## src/rtl/skid_pipe_reg.sv

```systemverilog
// -----------------------------------------------------------------------------
// skid_pipe_reg
//
// Two-entry pipeline stage boundary with a valid/ready handshake, synchronous
// flush and a one-entry skid buffer. It sits in front of the enable-DFF
// register banks between pipeline stages (IF/ID, ID/EX, ...).
//
// The stage sustains one beat per cycle while out_ready stays high. in_ready
// is decoded only from the state register, so a downstream stall never forms
// a combinational path from out_ready back to in_ready. The second (skid)
// entry catches the beat that upstream launched in the same cycle that
// downstream stalled.
//
// Storage:
//   main  - the head entry, always the beat presented on out_data
//   skid  - the second-oldest entry, valid only in FULL
//
// Ports:
//   clk        in   1      clock, all state updates on posedge
//   reset_n    in   1      asynchronous active-low reset
//   flush      in   1      synchronous squash of all held entries
//   in_valid   in   1      upstream presents in_data this cycle
//   in_data    in   WIDTH  upstream payload
//   in_ready   out  1      stage can accept a beat (registered decode)
//   out_valid  out  1      out_data holds a valid beat (registered decode)
//   out_data   out  WIDTH  payload to downstream (registered)
//   out_ready  in   1      downstream accepts the out_data beat this cycle
//   count      out  2      number of held entries, 0..2 (registered decode)
// -----------------------------------------------------------------------------
module skid_pipe_reg #(
  parameter int WIDTH = 64
) (
  input  logic             clk,
  input  logic             reset_n,
  input  logic             flush,
  input  logic             in_valid,
  input  logic [WIDTH-1:0] in_data,
  output logic             in_ready,
  output logic             out_valid,
  output logic [WIDTH-1:0] out_data,
  input  logic             out_ready,
  output logic [1:0]       count
);

  // The encoding equals the occupancy, so count is a plain copy of the
  // state register and needs no decode logic.
  typedef enum logic [1:0] {
    EMPTY = 2'd0,
    ONE   = 2'd1,
    FULL  = 2'd2
  } state_t;

  state_t           state, state_d;
  logic [WIDTH-1:0] main_q, main_d;
  logic [WIDTH-1:0] skid_q, skid_d;

  logic in_fire;
  logic out_fire;

  // ---------------------------------------------------------------------------
  // Output decode: every output is a function of registers only.
  // ---------------------------------------------------------------------------
  assign out_valid = (state != EMPTY);
  assign in_ready  = (state != FULL);
  assign count     = state;
  assign out_data  = main_q;

  assign in_fire  = in_valid  & in_ready;
  assign out_fire = out_valid & out_ready;

  // ---------------------------------------------------------------------------
  // Next-state logic
  // ---------------------------------------------------------------------------
  always_comb begin
    // NOTE: every signal gets a default before the case so no path leaves it
    // unassigned; otherwise synthesis infers a latch to hold the old value.
    state_d = state;
    main_d  = main_q;
    skid_d  = skid_q;

    if (flush) begin
      // Squash wins over any handshake in the same cycle. The data registers
      // are left alone: out_data simply holds while out_valid drops.
      state_d = EMPTY;
    end else begin
      unique case (state)
        EMPTY: begin
          if (in_fire) begin
            main_d  = in_data;
            state_d = ONE;
          end
        end

        ONE: begin
          if (in_fire && out_fire) begin
            // Head leaves and the new beat takes its place: full throughput.
            main_d = in_data;
          end else if (in_fire) begin
            // Downstream stalled while upstream sent: park the beat in skid.
            skid_d  = in_data;
            state_d = FULL;
          end else if (out_fire) begin
            state_d = EMPTY;
          end
        end

        FULL: begin
          // in_ready is low here, so only the drain side can move.
          if (out_fire) begin
            main_d  = skid_q;
            state_d = ONE;
          end
        end

        default: begin
          state_d = EMPTY;
        end
      endcase
    end
  end

  // ---------------------------------------------------------------------------
  // State and data registers
  // ---------------------------------------------------------------------------
  always_ff @(posedge clk or negedge reset_n) begin
    if (!reset_n) begin
      state  <= EMPTY;
      // NOTE: the payload registers are reset as well even though out_valid
      // already qualifies them; this keeps out_data free of X after reset.
      main_q <= '0;
      skid_q <= '0;
    end else begin
      // NOTE: sequential state uses non-blocking assignments so every
      // register samples the pre-edge values regardless of statement order.
      state  <= state_d;
      main_q <= main_d;
      skid_q <= skid_d;
    end
  end

endmodule

```

## config.mk

```make
export PLATFORM = ihp-sg13g2
export DESIGN_NAME = skid_pipe_reg
export DESIGN_NICKNAME = d
export VERILOG_FILES = /design/src/rtl/skid_pipe_reg.sv
export SDC_FILE = /design/constraint.sdc
export NUM_CORES = 1
export LEC_CHECK = 0
export BUFFER_PORTS_ARGS = -buffer_cell sg13g2_buf_2
export CAP_MARGIN = 25
export CORE_UTILIZATION = 35
export DETAILED_ROUTE_END_ITERATION = 10
export MAX_ROUTING_LAYER = Metal4
export PLACE_DENSITY = 0.69
export RECOVER_POWER = 100
export SLEW_MARGIN = 0
export SYNTH_ARGS = -nofsm -noshare
export SYNTH_HDL_FRONTEND = slang
export SYNTH_SLANG_ARGS = --single-unit
```

## constraint.sdc

```tcl
create_clock -name clk -period 1.1 [get_ports clk]
set_clock_uncertainty 0.15 [all_clocks]
set_input_delay 0.055 -clock clk [delete_from_list [all_inputs] [get_ports clk]]
set_output_delay 0.055 -clock clk [all_outputs]
set_load 0.005 [all_outputs]
```

==> results of run 1 <==
## what timing repair did
action                                 CTS  global route
setup buffers                           10             2
hold buffers                            68             0
resized for setup                       15             7
endpoints found under the hold margin  176             0
setup endpoints to repair              122           130
pin swaps                                4             1
## worst max path at each step
stage	endpoint
floorplan	out_data[0]$_DFFE_PN0P_
global placement	skid_q[56]$_DFFE_PN0P_
detailed placement	out_data[2]$_DFFE_PN0P_
CTS	out_data[10]$_DFFE_PN0P_
global route	out_data[55]$_DFFE_PN0P_
finish	out_data[30]$_DFFE_PN0P_
## stage by stage
step	TNS [ns]	hold slack, ns	instances
floorplan	-0.1432	-0.04222	360
global placement	-2.867	0.05193	549
detailed placement	-7.574	0.05784	549
CTS	-6.932	0.006671	679
global route	-16.52	0.01293	681
finish	-6.177	0.01828	681
## layer usage
layer / routed length [um] / up-vias / track usage
Metal1: - / 2052 / -
Metal2: 10700 / 1783 / 0.1482
Metal3: 9890 / 12 / 0.1096
Metal4: 97 / 0 / 0
Metal5: 0 / - / -
## worst min-delay path: cells and delay by family
family / cells / cell delay (ns)
muxes: 1 / 0.09
buffers and inverters: 2 / 0.17
and+or+nand+nor: 1 / 0.05
AOI/OAI and AO/OA: 1 / 0.10
## final cells by class
type,count,share of cell area
flip-flops and latches,130,0.4219
multi-input cells,208,0.2412
repair buffers,290,0.2358
clock buffers,50,0.1001
clock inverters,2,0.0007207
inverters,1,0.0003604
## power groups by stage
stage	clock network [uW]	registers, uW	logic, uW
floorplan	0	8170	906
global placement	0	8250	1610
detailed placement	0	8280	1650
CTS	6130	8250	1840
global route	6350	8320	1850
finish	6060	8230	1710
## kinds of logic after synthesis
logic type,after synthesis
mux,192
flops,130
buf+inv,22
simple gates,11
compound gates,5
## cell usage in the layout (no fill, tap or decap)
master / count
buf_16: 20
nand2_1: 2
buf_2: 77
mux2_1: 188
a21oi_2: 1
and2_1: 2
nor2b_2: 1
nor2_2: 1
inv_1: 3
or2_1: 2
o21ai_1: 2
dlygate4sd3_1: 68
nand2_2: 1
dfrbpq_1: 128
buf_1: 104
buf_4: 8
mux2_2: 4
a21oi_1: 2
buf_8: 63
dfrbpq_2: 2
nor2b_1: 1
nor2_1: 1
## sequential cells by signal, indices dropped and copies added (netlist names)
register and cells:
count 2, skid_q 64, out_data 64
==> metrics.csv, run 1 <==
stage,metric,value,unit
timing,relative slew slack,0.9106,
synth,register area share after synthesis,0.6025,
die,Die H,208.8,um
timing,max-fanout violation count,1,
clock_network,H-tree levels,5,
pwr,Reg power frac,0.515,
synth,Synth Net Count,429,
final_layout,area of the multi-input gates,3643,sq um
critical_path,worst setup path startpoint,count[1]$_DFFE_PN0P_,
timing,Setup-failing EPs final,137,
timing,Max Slew Vio Count,0,
clock_network,TritonCTS Buffers,49,
synth,"Primary FF master, synth",dfrbpq_1,
critical_path,reg2reg start,count[1]$_DFFE_PN0P_,
synth,Seq cells post-synth,130,
hold_path,hold_sp,out_ready,
critical_path,crit-path cells,and2_1 -> o21ai_1 -> a21oi_2 -> buf_8 -> buf_8 -> mux2_2,
routing,drt pass-1 iters,4,
pwr,Pint,13310,uW
timing,RSZ-0062 raised after global routing,yes,
die,# rows,45,
place,GPL Wtd Cong,0.6471,
routing,final WL,20.69,mm
routing,Vias per Instance,5.649,
routing,Routed Antenna Nets,0,
critical_path,CP max stage cell,dfrbpq_2,
pwr,Psw,2682,uW
critical_path,Reg2Reg Capture Point,out_data[30]$_DFFE_PN0P_,
grt,GR Overflow Total,0,
die,Tapcells,0,
timing,Final Hold Viols,0,
place,dpl cell area,12410,sq um
die,Die Width,208.8,um
critical_path,cells on worst reg2reg path,6,
critical_path,Worst Path Required,1.20,ns
pwr,sw frac,0.1676,
grt,first-pass GRT wire length,31.38,mm
grt,pin count of the biggest net entering global routing,17,
pwr,VDD IR-drop max,8.835,mV
pwr,PD cells,1059,nW/um^2
routing,Via Count,3847,
synth,post-synthesis compound-gate area fraction,0.004806,
synth,share of the synthesized area in the top cell type,0.6025,
critical_path,r2r setup slk,-0.09,ns
timing,final setup margin,-0.09464,ns
synth,leading area contributor after synthesis,dfrbpq_1,
clock_network,CTS tree,done,
synth,"Distinct cells, synth",20,
outcome,failing checks,"max-fanout violations, negative setup slack",
synth,XOR/XNOR Fraction of Synth Area,0,
critical_path,cell with the most instances on the worst path,buf_8,
grt,vias in the first global route,4547,
grt,initial antenna violation count,0,
final_layout,antenna diode count,0,
synth,Simple-Gate Fraction of Synth Area,0.009612,
outcome,run status,finished with violations,
hold_path,Hold Path Depth,5,
critical_path,Startpoint Class,register,
synth,main combinational cell family by area after synthesis,multiplexers,
pwr,P_leak,1.058,uW
synth,Synth Warn #,1,
die,die area,43590,sq um
hold_path,hold worst-path end,out_data[49]$_DFFE_PN0P_,
synth,"Cell Area, Synth",10570,sq um
synth,top-count cell post-synth,mux2_1,
clock_network,Clock transition at path regs,0.02,ns
synth,Commonest cells post-synth,"mux2_1, dfrbpq_1, buf_16, buf_8, mux2_2",
hold_path,worst min path class,in -> reg,
final_layout,register area,6372,sq um
pwr,Clock Power Share,0.379,
timing,Tmin final,1.195,ns
die,Initial Util,0.3586,
clock_network,Longest Clk Path Bufs,3,
die,# IOs,137,
grt,aggregate global-route resource usage,0.08790,
synth,Post-Synthesis Cells,360,
critical_path,CP bufs+invs,2,
die,Core ar.,29470,sq um
final_layout,Nets,749,
place,post-place setup slack,-0.1102,ns
critical_path,Critical Path Sink Type,register,
clock_network,CTS sink count,130,
timing,Tightest Pin Transition,0.2243,ns
place,I/O Buffers,136,
timing,fin crit share,1.086,
synth,Synth area leaders,"dfrbpq_1, mux2_1, buf_16",
final_layout,post-synthesis to final-layout area growth,42.89,%
routing,Remaining DRCs,0,
run,maxcap violations,0,
critical_path,CP peak stage delay,0.20,ns
final_layout,Finished Cell Area,15100,sq um
final_layout,share of layout cells above drive strength 1,0.2614,
critical_path,critical path class,reg -> reg,
pwr,final total power,16000,uW
clock_network,Worst-Skew Late Latency,0.37,ns
routing,1st-iter DRT viols,118,
final_layout,filler instances,1531,
synth,mux cell area share after synthesis,0.3302,
routing,Avg WL per Cell,30.38,um
critical_path,Crit path depth,6,
critical_path,Critical Path AT,1.29,ns
place,dpl hpwl,15.20,mm
synth,Syn Area/Cell,29.36,sq um
final_layout,Util after Layout,0.5125,
clock_network,clk root buf,buf_8,
critical_path,CP top delay family,compound AO/OA/AOI/OAI gates,
timing,fmax,837.1,MHz
pwr,power share of the combinational group,0.107,
critical_path,crit-path max FO,8,
(Power assumes the default switching activity.)
==> inputs of run 2 (changes only) <==
--- a/config.mk
+++ b/config.mk
@@ -5,12 +5,13 @@
 export SDC_FILE = /design/constraint.sdc
 export NUM_CORES = 1
 export LEC_CHECK = 0
+export ABC_AREA = 1
 export BUFFER_PORTS_ARGS = -buffer_cell sg13g2_buf_2
 export CAP_MARGIN = 25
 export CORE_UTILIZATION = 35
 export DETAILED_ROUTE_END_ITERATION = 10
 export MAX_ROUTING_LAYER = Metal4
-export PLACE_DENSITY = 0.69
+export PLACE_DENSITY = 0.68
 export RECOVER_POWER = 100
 export SLEW_MARGIN = 0
 export SYNTH_ARGS = -nofsm -noshare
==> run 2 against run 1 <==
Compared with the run above:
- the flow still finishes with violations (max-fanout violations, negative setup slack)
- clock power increased by 0.7%
- setup slack got worse by 0.069 ns
- synthesized area is 11% higher
- total power grew 15%
- non-clock buffer count rose by 65
- largest cell class unchanged
==> metrics.csv, run 2 <==
stage,metric,value,unit,change
timing,fmax,791.4,MHz,was 837.1 MHz
routing,Vias per Instance,5.517,,was 5.649
timing,Tmin final,1.264,ns,was 1.195 ns
grt,global routing's busiest layer,Metal2,,unchanged
pwr,PD cells,995.8,nW/um^2,was 1059 nW/um^2
synth,share of the synthesized area in the top cell type,0.5424,,was 0.6025
grt,first-pass GRT wire length,40.30,mm,was 31.38 mm
clock_network,CTS sink count,130,,unchanged
synth,Synth Warn #,1,,unchanged
clock_network,clk root buf,buf_8,,unchanged
timing,final setup TNS,-10.15,ns,was -6.177 ns
critical_path,crit-path max FO,8,,unchanged
grt,initial antenna violation count,0,,unchanged
critical_path,cells on worst reg2reg path,7,,was 6
grt,GR Metal2 Demand/Resource,0.1851,,was 0.1482
critical_path,Startpoint Class,register,,unchanged
die,# rows,48,,was 45
synth,leading area contributor after synthesis,dfrbpq_1,,unchanged
final_layout,"most common cell after layout, fill and taps aside",dfrbpq_1,,was mux2_1
synth,"Cell Area, Synth",11740,sq um,"was 10,570 sq um"
pwr,VDD IR-drop max,17.36,mV,was 8.835 mV
run,maxcap violations,0,,unchanged
routing,Via Count,5931,,"was 3,847"
final_layout,register area,6372,sq um,unchanged
die,# IOs,137,,unchanged
critical_path,reg2reg start,count[0]$_DFFE_PN0P_,,was count[1]$_DFFE_PN0P_
routing,1st-iter DRT viols,271,,was 118
synth,Post-Synthesis Cells,721,,was 360
place,I/O Buffers,136,,unchanged
synth,Synth Net Count,790,,was 429
routing,Routed Antenna Nets,0,,unchanged
die,Tapcells,0,,unchanged
critical_path,Critical Path Sink Type,register,,unchanged
clock_network,Worst-Skew Late Latency,0.37,ns,about the same
timing,final setup margin,-0.1636,ns,was -0.09464 ns
critical_path,critical path class,reg -> reg,,unchanged
outcome,failing checks,"max-fanout violations, negative setup slack",,unchanged
final_layout,filler instances,1741,,"was 1,531"
clock_network,CTS tree,done,,unchanged
timing,Final Hold Viols,0,,unchanged
synth,Commonest cells post-synth,"nand2_1, dfrbpq_1, nand3_1",,"was mux2_1, dfrbpq_1, buf_16, buf_8, mux2_2"
grt,aggregate global-route resource usage,0.1009,,was 0.08790
grt,Metal4 usage,0.004527,,was 0
hold_path,Hold Path Depth,4,,was 5
outcome,run status,finished with violations,,unchanged
timing,RSZ-0062 raised after global routing,yes,,unchanged
hold_path,hold_sp,in_data[44],,was out_ready
timing,max-fanout violation count,1,,unchanged
critical_path,Worst Path Required,1.17,ns,was 1.20 ns
critical_path,r2r setup slk,-0.16,ns,was -0.09 ns
final_layout,antenna diode count,0,,unchanged
hold_path,worst min path class,in -> reg,,unchanged
timing,Max Slew Vio Count,0,,unchanged
place,post-place setup slack,-0.1639,ns,was -0.1102 ns
timing,Tightest Pin Transition,0.2534,ns,was 0.2243 ns
hold_path,hold worst-path end,skid_q[44]$_DFFE_PN0P_,,was out_data[49]$_DFFE_PN0P_
place,GPL Wtd Cong,0.6206,,was 0.6471
routing,Avg WL per Cell,25.79,um,was 30.38 um
synth,"Distinct cells, synth",21,,was 20
grt,GR Overflow Total,0,,unchanged
synth,top-count cell post-synth,nand2_1,,was mux2_1
place,dpl hpwl,18.56,mm,was 15.20 mm
routing,Remaining DRCs,0,,unchanged
grt,vias in the first global route,6105,,"was 4,547"
timing,relative slew slack,0.8990,,was 0.9106
routing,final WL,27.72,mm,was 20.69 mm
pwr,P_leak,1.121,uW,was 1.058 uW
final_layout,share of layout cells above drive strength 1,0.3609,,was 0.2614
die,Core ar.,33180,sq um,"was 29,470 sq um"
synth,Syn Area/Cell,16.28,sq um,was 29.36 sq um
synth,register area share after synthesis,0.5424,,was 0.6025
final_layout,Finished Cell Area,18440,sq um,"was 15,100 sq um"
pwr,final total power,18360,uW,"was 16,000 uW"
clock_network,Longest Clk Path Bufs,3,,unchanged
final_layout,post-synthesis to final-layout area growth,57.05,%,was 42.89%
critical_path,Reg2Reg Capture Point,skid_q[18]$_DFFE_PN0P_,,was out_data[30]$_DFFE_PN0P_
die,die area,47590,sq um,"was 43,590 sq um"
grt,global routing usage on Metal3,0.1103,,was 0.1096
synth,Seq cells post-synth,130,,unchanged
critical_path,Critical Path AT,1.33,ns,was 1.29 ns
timing,fin crit share,1.149,,was 1.086
grt,pin count of the biggest net entering global routing,17,,unchanged
final_layout,"commonest cells after routing, fill and taps aside","dfrbpq_1, nand2_1, buf_1",,"was mux2_1, dfrbpq_1, buf_1"
die,Initial Util,0.3538,,was 0.3586
final_layout,area of the multi-input gates,4414,sq um,was 3643 sq um
die,Die H,218.2,um,was 208.8 um
timing,Setup-failing EPs final,145,,was 137
synth,Synth area leaders,"dfrbpq_1, nand2_1, nand3_1",,"was dfrbpq_1, mux2_1, buf_16"
routing,drt pass-1 iters,4,,unchanged
clock_network,H-tree levels,5,,unchanged
die,Die Width,218.2,um,was 208.8 um
place,dpl cell area,13480,sq um,"was 12,410 sq um"
synth,"Primary FF master, synth",dfrbpq_1,,unchanged
clock_network,Clock transition at path regs,0.03,ns,was 0.02 ns
final_layout,Nets,1144,,was 749
clock_network,TritonCTS Buffers,49,,unchanged
==> run 2: cell types whose count changed after synthesis, sizes merged <==
| cell | before | now |
|---|---|---|
| nand4 | 0 | 1 |
| nor3 | 0 | 2 |
| nor2 | 2 | 65 |
| mux2 | 192 | 0 |
| inv | 1 | 69 |
| nand2 | 3 | 202 |
| a21oi | 3 | 66 |
| buf | 21 | 52 |
| and2 | 2 | 0 |
| nand3 | 0 | 68 |
| nand2b | 0 | 1 |
| or2 | 2 | 0 |
| o21ai | 2 | 64 |
| nor2b | 2 | 1 |
==> run 2: cells by family (layout without fill, tap and decap cells) <==
family | Yosys count | in the layout | synth area share
compound gates | 130 | 130 | 0.1004
flops | 130 | 130 | 0.5424
buf+inv | 121 | 475 | 0.1312
simple gates | 340 | 340 | 0.2259
==> run 2: routing by layer <==
layer   wire length (um)  vias to the layer above
Metal1                 -                     3121
Metal2             15600                     2694
Metal3             11170                      116
Metal4               952                        0
Metal5                 0                        -
==> run 2: area by class of cell <==
class,count,share of cell area
Clock buffer,49,0.08157
Clock inverter,2,0.0005904
Inverter,69,0.02145
Multi-Input combinational cell,470,0.2394
Sequential cell,130,0.3456
Timing Repair Buffer,355,0.3114
==> run 2: how the worst max path moves through the flow <==
stage | start | end | slack [ns] | cells after the start
floorplan | count[0]$_DFFE_PN0P_ | skid_q[10]$_DFFE_PN0P_ | 0.03 | 9
global placement | count[1]$_DFFE_PN0P_ | out_data[40]$_DFFE_PN0P_ | -0.13 | 7
detailed placement | count[1]$_DFFE_PN0P_ | out_data[41]$_DFFE_PN0P_ | -0.16 | 7
CTS | count[1]$_DFFE_PN0P_ | in_ready | -0.10 | 4
global route | count[1]$_DFFE_PN0P_ | skid_q[18]$_DFFE_PN0P_ | -0.19 | 6
finish | count[0]$_DFFE_PN0P_ | skid_q[18]$_DFFE_PN0P_ | -0.16 | 7
==> run 2: power by group <==
part           total [uW]  internal [uW]  switching, uW
sequential           9070           8510            551
clock                6100           4310           1790
combinational        3200           1720           1470
==> run 2: worst max-delay path, cell delays in order (launching register included) <==
cell and delay, ns:
dfrbpq_2 0.21, buf_2 0.09, nand2_1 0.05, nand3_1 0.16, buf_8 0.14, buf_16 0.10, buf_8 0.08, o21ai_1 0.12
==> run 2: repair_timing <==
action                                  in CTS  in global routing
endpoints found under the setup margin     125                131
setup buffers                               16                  6
endpoints found under the hold margin      153                  0
hold buffers                                69                  0
pin swaps                                   20                 54
resized for setup                          110                173
==> run 2: per-stage QoR <==
step           utilization  hold WS, ns  instances
6_report            0.5557      0.09018       1075
5_1_grt             0.5557      0.07560       1075
4_1_cts             0.5152      0.06601       1069
3_5_place_dp        0.4063      0.08839        934
3_3_place_gp        0.4063      0.08698        934
2_1_floorplan            -     0.002008        721
==> inputs of run 3 (changes only) <==
--- a/config.mk
+++ b/config.mk
@@ -11,9 +11,10 @@
 export CORE_UTILIZATION = 35
 export DETAILED_ROUTE_END_ITERATION = 10
 export MAX_ROUTING_LAYER = Metal4
-export PLACE_DENSITY = 0.68
+export PLACE_DENSITY = 0.61
 export RECOVER_POWER = 100
 export SLEW_MARGIN = 0
 export SYNTH_ARGS = -nofsm -noshare
 export SYNTH_HDL_FRONTEND = slang
 export SYNTH_SLANG_ARGS = --single-unit
+export TNS_END_PERCENT = 5
==> run 3 against run 2 <==
Compared with the run above:
- the flow finishes with violations (negative hold slack, max-fanout violations, negative setup slack)
- die area stayed put
- non-clock buffer count did not move
- total power is 3.8% lower
- routed wire length down 11%
- first-iteration DRC count is 35% lower
- maximum frequency up 1.5%
- largest cell class unchanged
- combinational power is 17% lower
- flip-flop and latch count did not move
==> metrics.csv, run 3 (synthesis results as in run 2) <==
stage,metric,value,unit,change
routing,drt pass-1 iters,4,,unchanged
final_layout,register area,6372,sq um,unchanged
outcome,run status,finished with violations,,unchanged
outcome,failing checks,"negative hold slack, max-fanout violations, negative setup slack",,"was max-fanout violations, negative setup slack"
clock_network,Worst-Skew Late Latency,0.36,ns,was 0.37 ns
routing,1st-iter DRT viols,176,,was 271
die,die area,47590,sq um,unchanged
die,Initial Util,0.3538,,unchanged
pwr,VDD IR-drop max,32.19,mV,was 17.36 mV
grt,initial antenna violation count,0,,unchanged
die,Die Width,218.2,um,unchanged
critical_path,cells on worst reg2reg path,7,,unchanged
final_layout,Util after Layout,0.5049,,was 0.5557
critical_path,Worst Path Required,1.18,ns,was 1.17 ns
clock_network,H-tree levels,5,,unchanged
routing,Routed Antenna Nets,0,,unchanged
timing,Tmin final,1.245,ns,was 1.264 ns
critical_path,reg2reg start,count[1]$_DFFE_PN0P_,,was count[0]$_DFFE_PN0P_
timing,worst hold slack,-0.005553,ns,was 0.09018 ns
pwr,Reg power frac,0.508,,was 0.494
hold_path,hold_sp,flush,,was in_data[44]
critical_path,critical path class,reg -> reg,,unchanged
final_layout,filler instances,1905,,"was 1,741"
timing,Tightest Pin Transition,0.2230,ns,was 0.2534 ns
die,# rows,48,,unchanged
die,Core ar.,33180,sq um,unchanged
pwr,Psw,3482,uW,was 3814 uW
pwr,PD cells,1055,nW/um^2,was 995.8 nW/um^2
clock_network,Clock transition at path regs,0.02,ns,was 0.03 ns
place,GPL Wtd Cong,0.6206,,unchanged
routing,Remaining DRCs,0,,unchanged
grt,aggregate global-route resource usage,0.09599,,was 0.1009
hold_path,worst min path class,in -> reg,,unchanged
grt,vias in the first global route,6110,,"was 6,105"
pwr,Pint,14190,uW,"was 14,550 uW"
timing,Setup-failing EPs final,131,,was 145
routing,Via Count,5684,,"was 5,931"
timing,Max Slew Vio Count,0,,unchanged
final_layout,share of layout cells above drive strength 1,0.2558,,was 0.3609
place,dpl hpwl,17.85,mm,was 18.56 mm
pwr,sw frac,0.1971,,was 0.2077
timing,final setup margin,-0.1451,ns,was -0.1636 ns
run,maxcap violations,0,,unchanged
final_layout,"commonest cells after routing, fill and taps aside","nand2_1, dfrbpq_1, buf_1",,"was dfrbpq_1, nand2_1, buf_1"
timing,fmax,803.2,MHz,was 791.4 MHz
critical_path,Critical Path AT,1.32,ns,was 1.33 ns
routing,Vias per Instance,5.287,,was 5.517
final_layout,area of the multi-input gates,4003,sq um,was 4414 sq um
grt,GR Overflow Total,0,,unchanged
routing,final WL,24.59,mm,was 27.72 mm
clock_network,CTS tree,done,,unchanged
critical_path,worst setup path startpoint,count[1]$_DFFE_PN0P_,,was count[0]$_DFFE_PN0P_
final_layout,"most common cell after layout, fill and taps aside",nand2_1,,was dfrbpq_1
timing,RSZ-0062 raised after global routing,yes,,unchanged
final_layout,post-synthesis to final-layout area growth,42.68,%,was 57.05%
pwr,P_leak,1.174,uW,was 1.121 uW
die,Die H,218.2,um,unchanged
clock_network,CTS sink count,130,,unchanged
clock_network,clk root buf,buf_8,,unchanged
pwr,Clock Power Share,0.342,,was 0.332
clock_network,Longest Clk Path Bufs,3,,unchanged
final_layout,antenna diode count,0,,unchanged
place,post-place setup slack,-0.1940,ns,was -0.1639 ns
grt,pin count of the biggest net entering global routing,17,,unchanged
timing,Final Hold Viols,1,,was 0
timing,relative slew slack,0.9111,,was 0.8990
critical_path,Critical Path Sink Type,register,,unchanged
routing,Avg WL per Cell,22.88,um,was 25.79 um
clock_network,TritonCTS Buffers,49,,unchanged
die,Tapcells,0,,unchanged
place,I/O Buffers,136,,unchanged
critical_path,Startpoint Class,register,,unchanged
grt,first-pass GRT wire length,38.87,mm,was 40.30 mm
die,# IOs,137,,unchanged
pwr,power share of the combinational group,0.150,,was 0.174
timing,fin crit share,1.132,,was 1.149
timing,max-fanout violation count,1,,unchanged
final_layout,Nets,1144,,unchanged
critical_path,crit-path max FO,8,,unchanged
hold_path,Hold Path Depth,6,,was 4
[run 3: critical path: stages (launching register included)]
cell	delay, ns
dfrbpq_2	0.21
buf_2	0.09
nor3_2	0.11
nand3_1	0.15
buf_2	0.13
buf_8	0.10
buf_2	0.09
o21ai_1	0.08
[run 3: what timing repair did]
action | CTS | global route
hold buffers | 67 | 2
pin swaps | 24 | 6
setup buffers | 13 | 6
gates resized for setup | 84 | 18
setup endpoints to repair | 129 | 132
endpoints found under the hold margin | 162 | 3
[run 3: worst paths after layout]
check | end | slack, ns
max | skid_q[17]$_DFFE_PN0P_ | -0.15
min | out_data[15]$_DFFE_PN0P_ | -0.006
max reg2reg | skid_q[17]$_DFFE_PN0P_ | -0.15
min reg2reg | out_data[30]$_DFFE_PN0P_ | 0.13
max in group asynchronous | out_data[32]$_DFFE_PN0P_ | 0.02
min in group asynchronous | skid_q[21]$_DFFE_PN0P_ | 0.32
[run 3: metal layers]
layer / wire [um] / GRT usage / up-vias
Metal4: 271 / 0.0008316 / 0
Metal2: 13880 / 0.1761 / 2519
Metal3: 10440 / 0.1077 / 42
Metal1: - / - / 3123
Metal5: 0 / - / -
[run 3: power groups by stage]
stage / clock network (uW) / registers, uW / logic (uW)
after floorplan: 0 / 8910 / 1360
after global placement: 0 / 8990 / 2340
after detailed placement: 0 / 9000 / 2390
after CTS: 6130 / 8990 / 2750
after global routing: 6370 / 9090 / 3000
final: 6050 / 8970 / 2650
[run 3: per-stage QoR]
step           hold slack (ns)  setup TNS [ns]  instance area [sq um]  std cells  power (uW)
6_report             -0.005553          -13.39                  16750       1075       17670
3_3_place_gp           0.08667          -13.31                  13500        936       11330
5_1_grt               0.009933          -22.39                  16750       1075       18460
3_5_place_dp           0.08574          -15.09                  13500        936       11390
4_1_cts                -0.2712          -8.856                  16750       1067       17870
2_1_floorplan         0.002008               0                  11740        721       10270
[run 3: area by class of cell]
cell class / count / share of cell area
repair buffers: 355 / 0.2667
multi-input cells: 470 / 0.2389
inverters: 69 / 0.02361
clock buffers: 49 / 0.08979
clock inverters: 2 / 0.0006498
flip-flops and latches: 130 / 0.3804
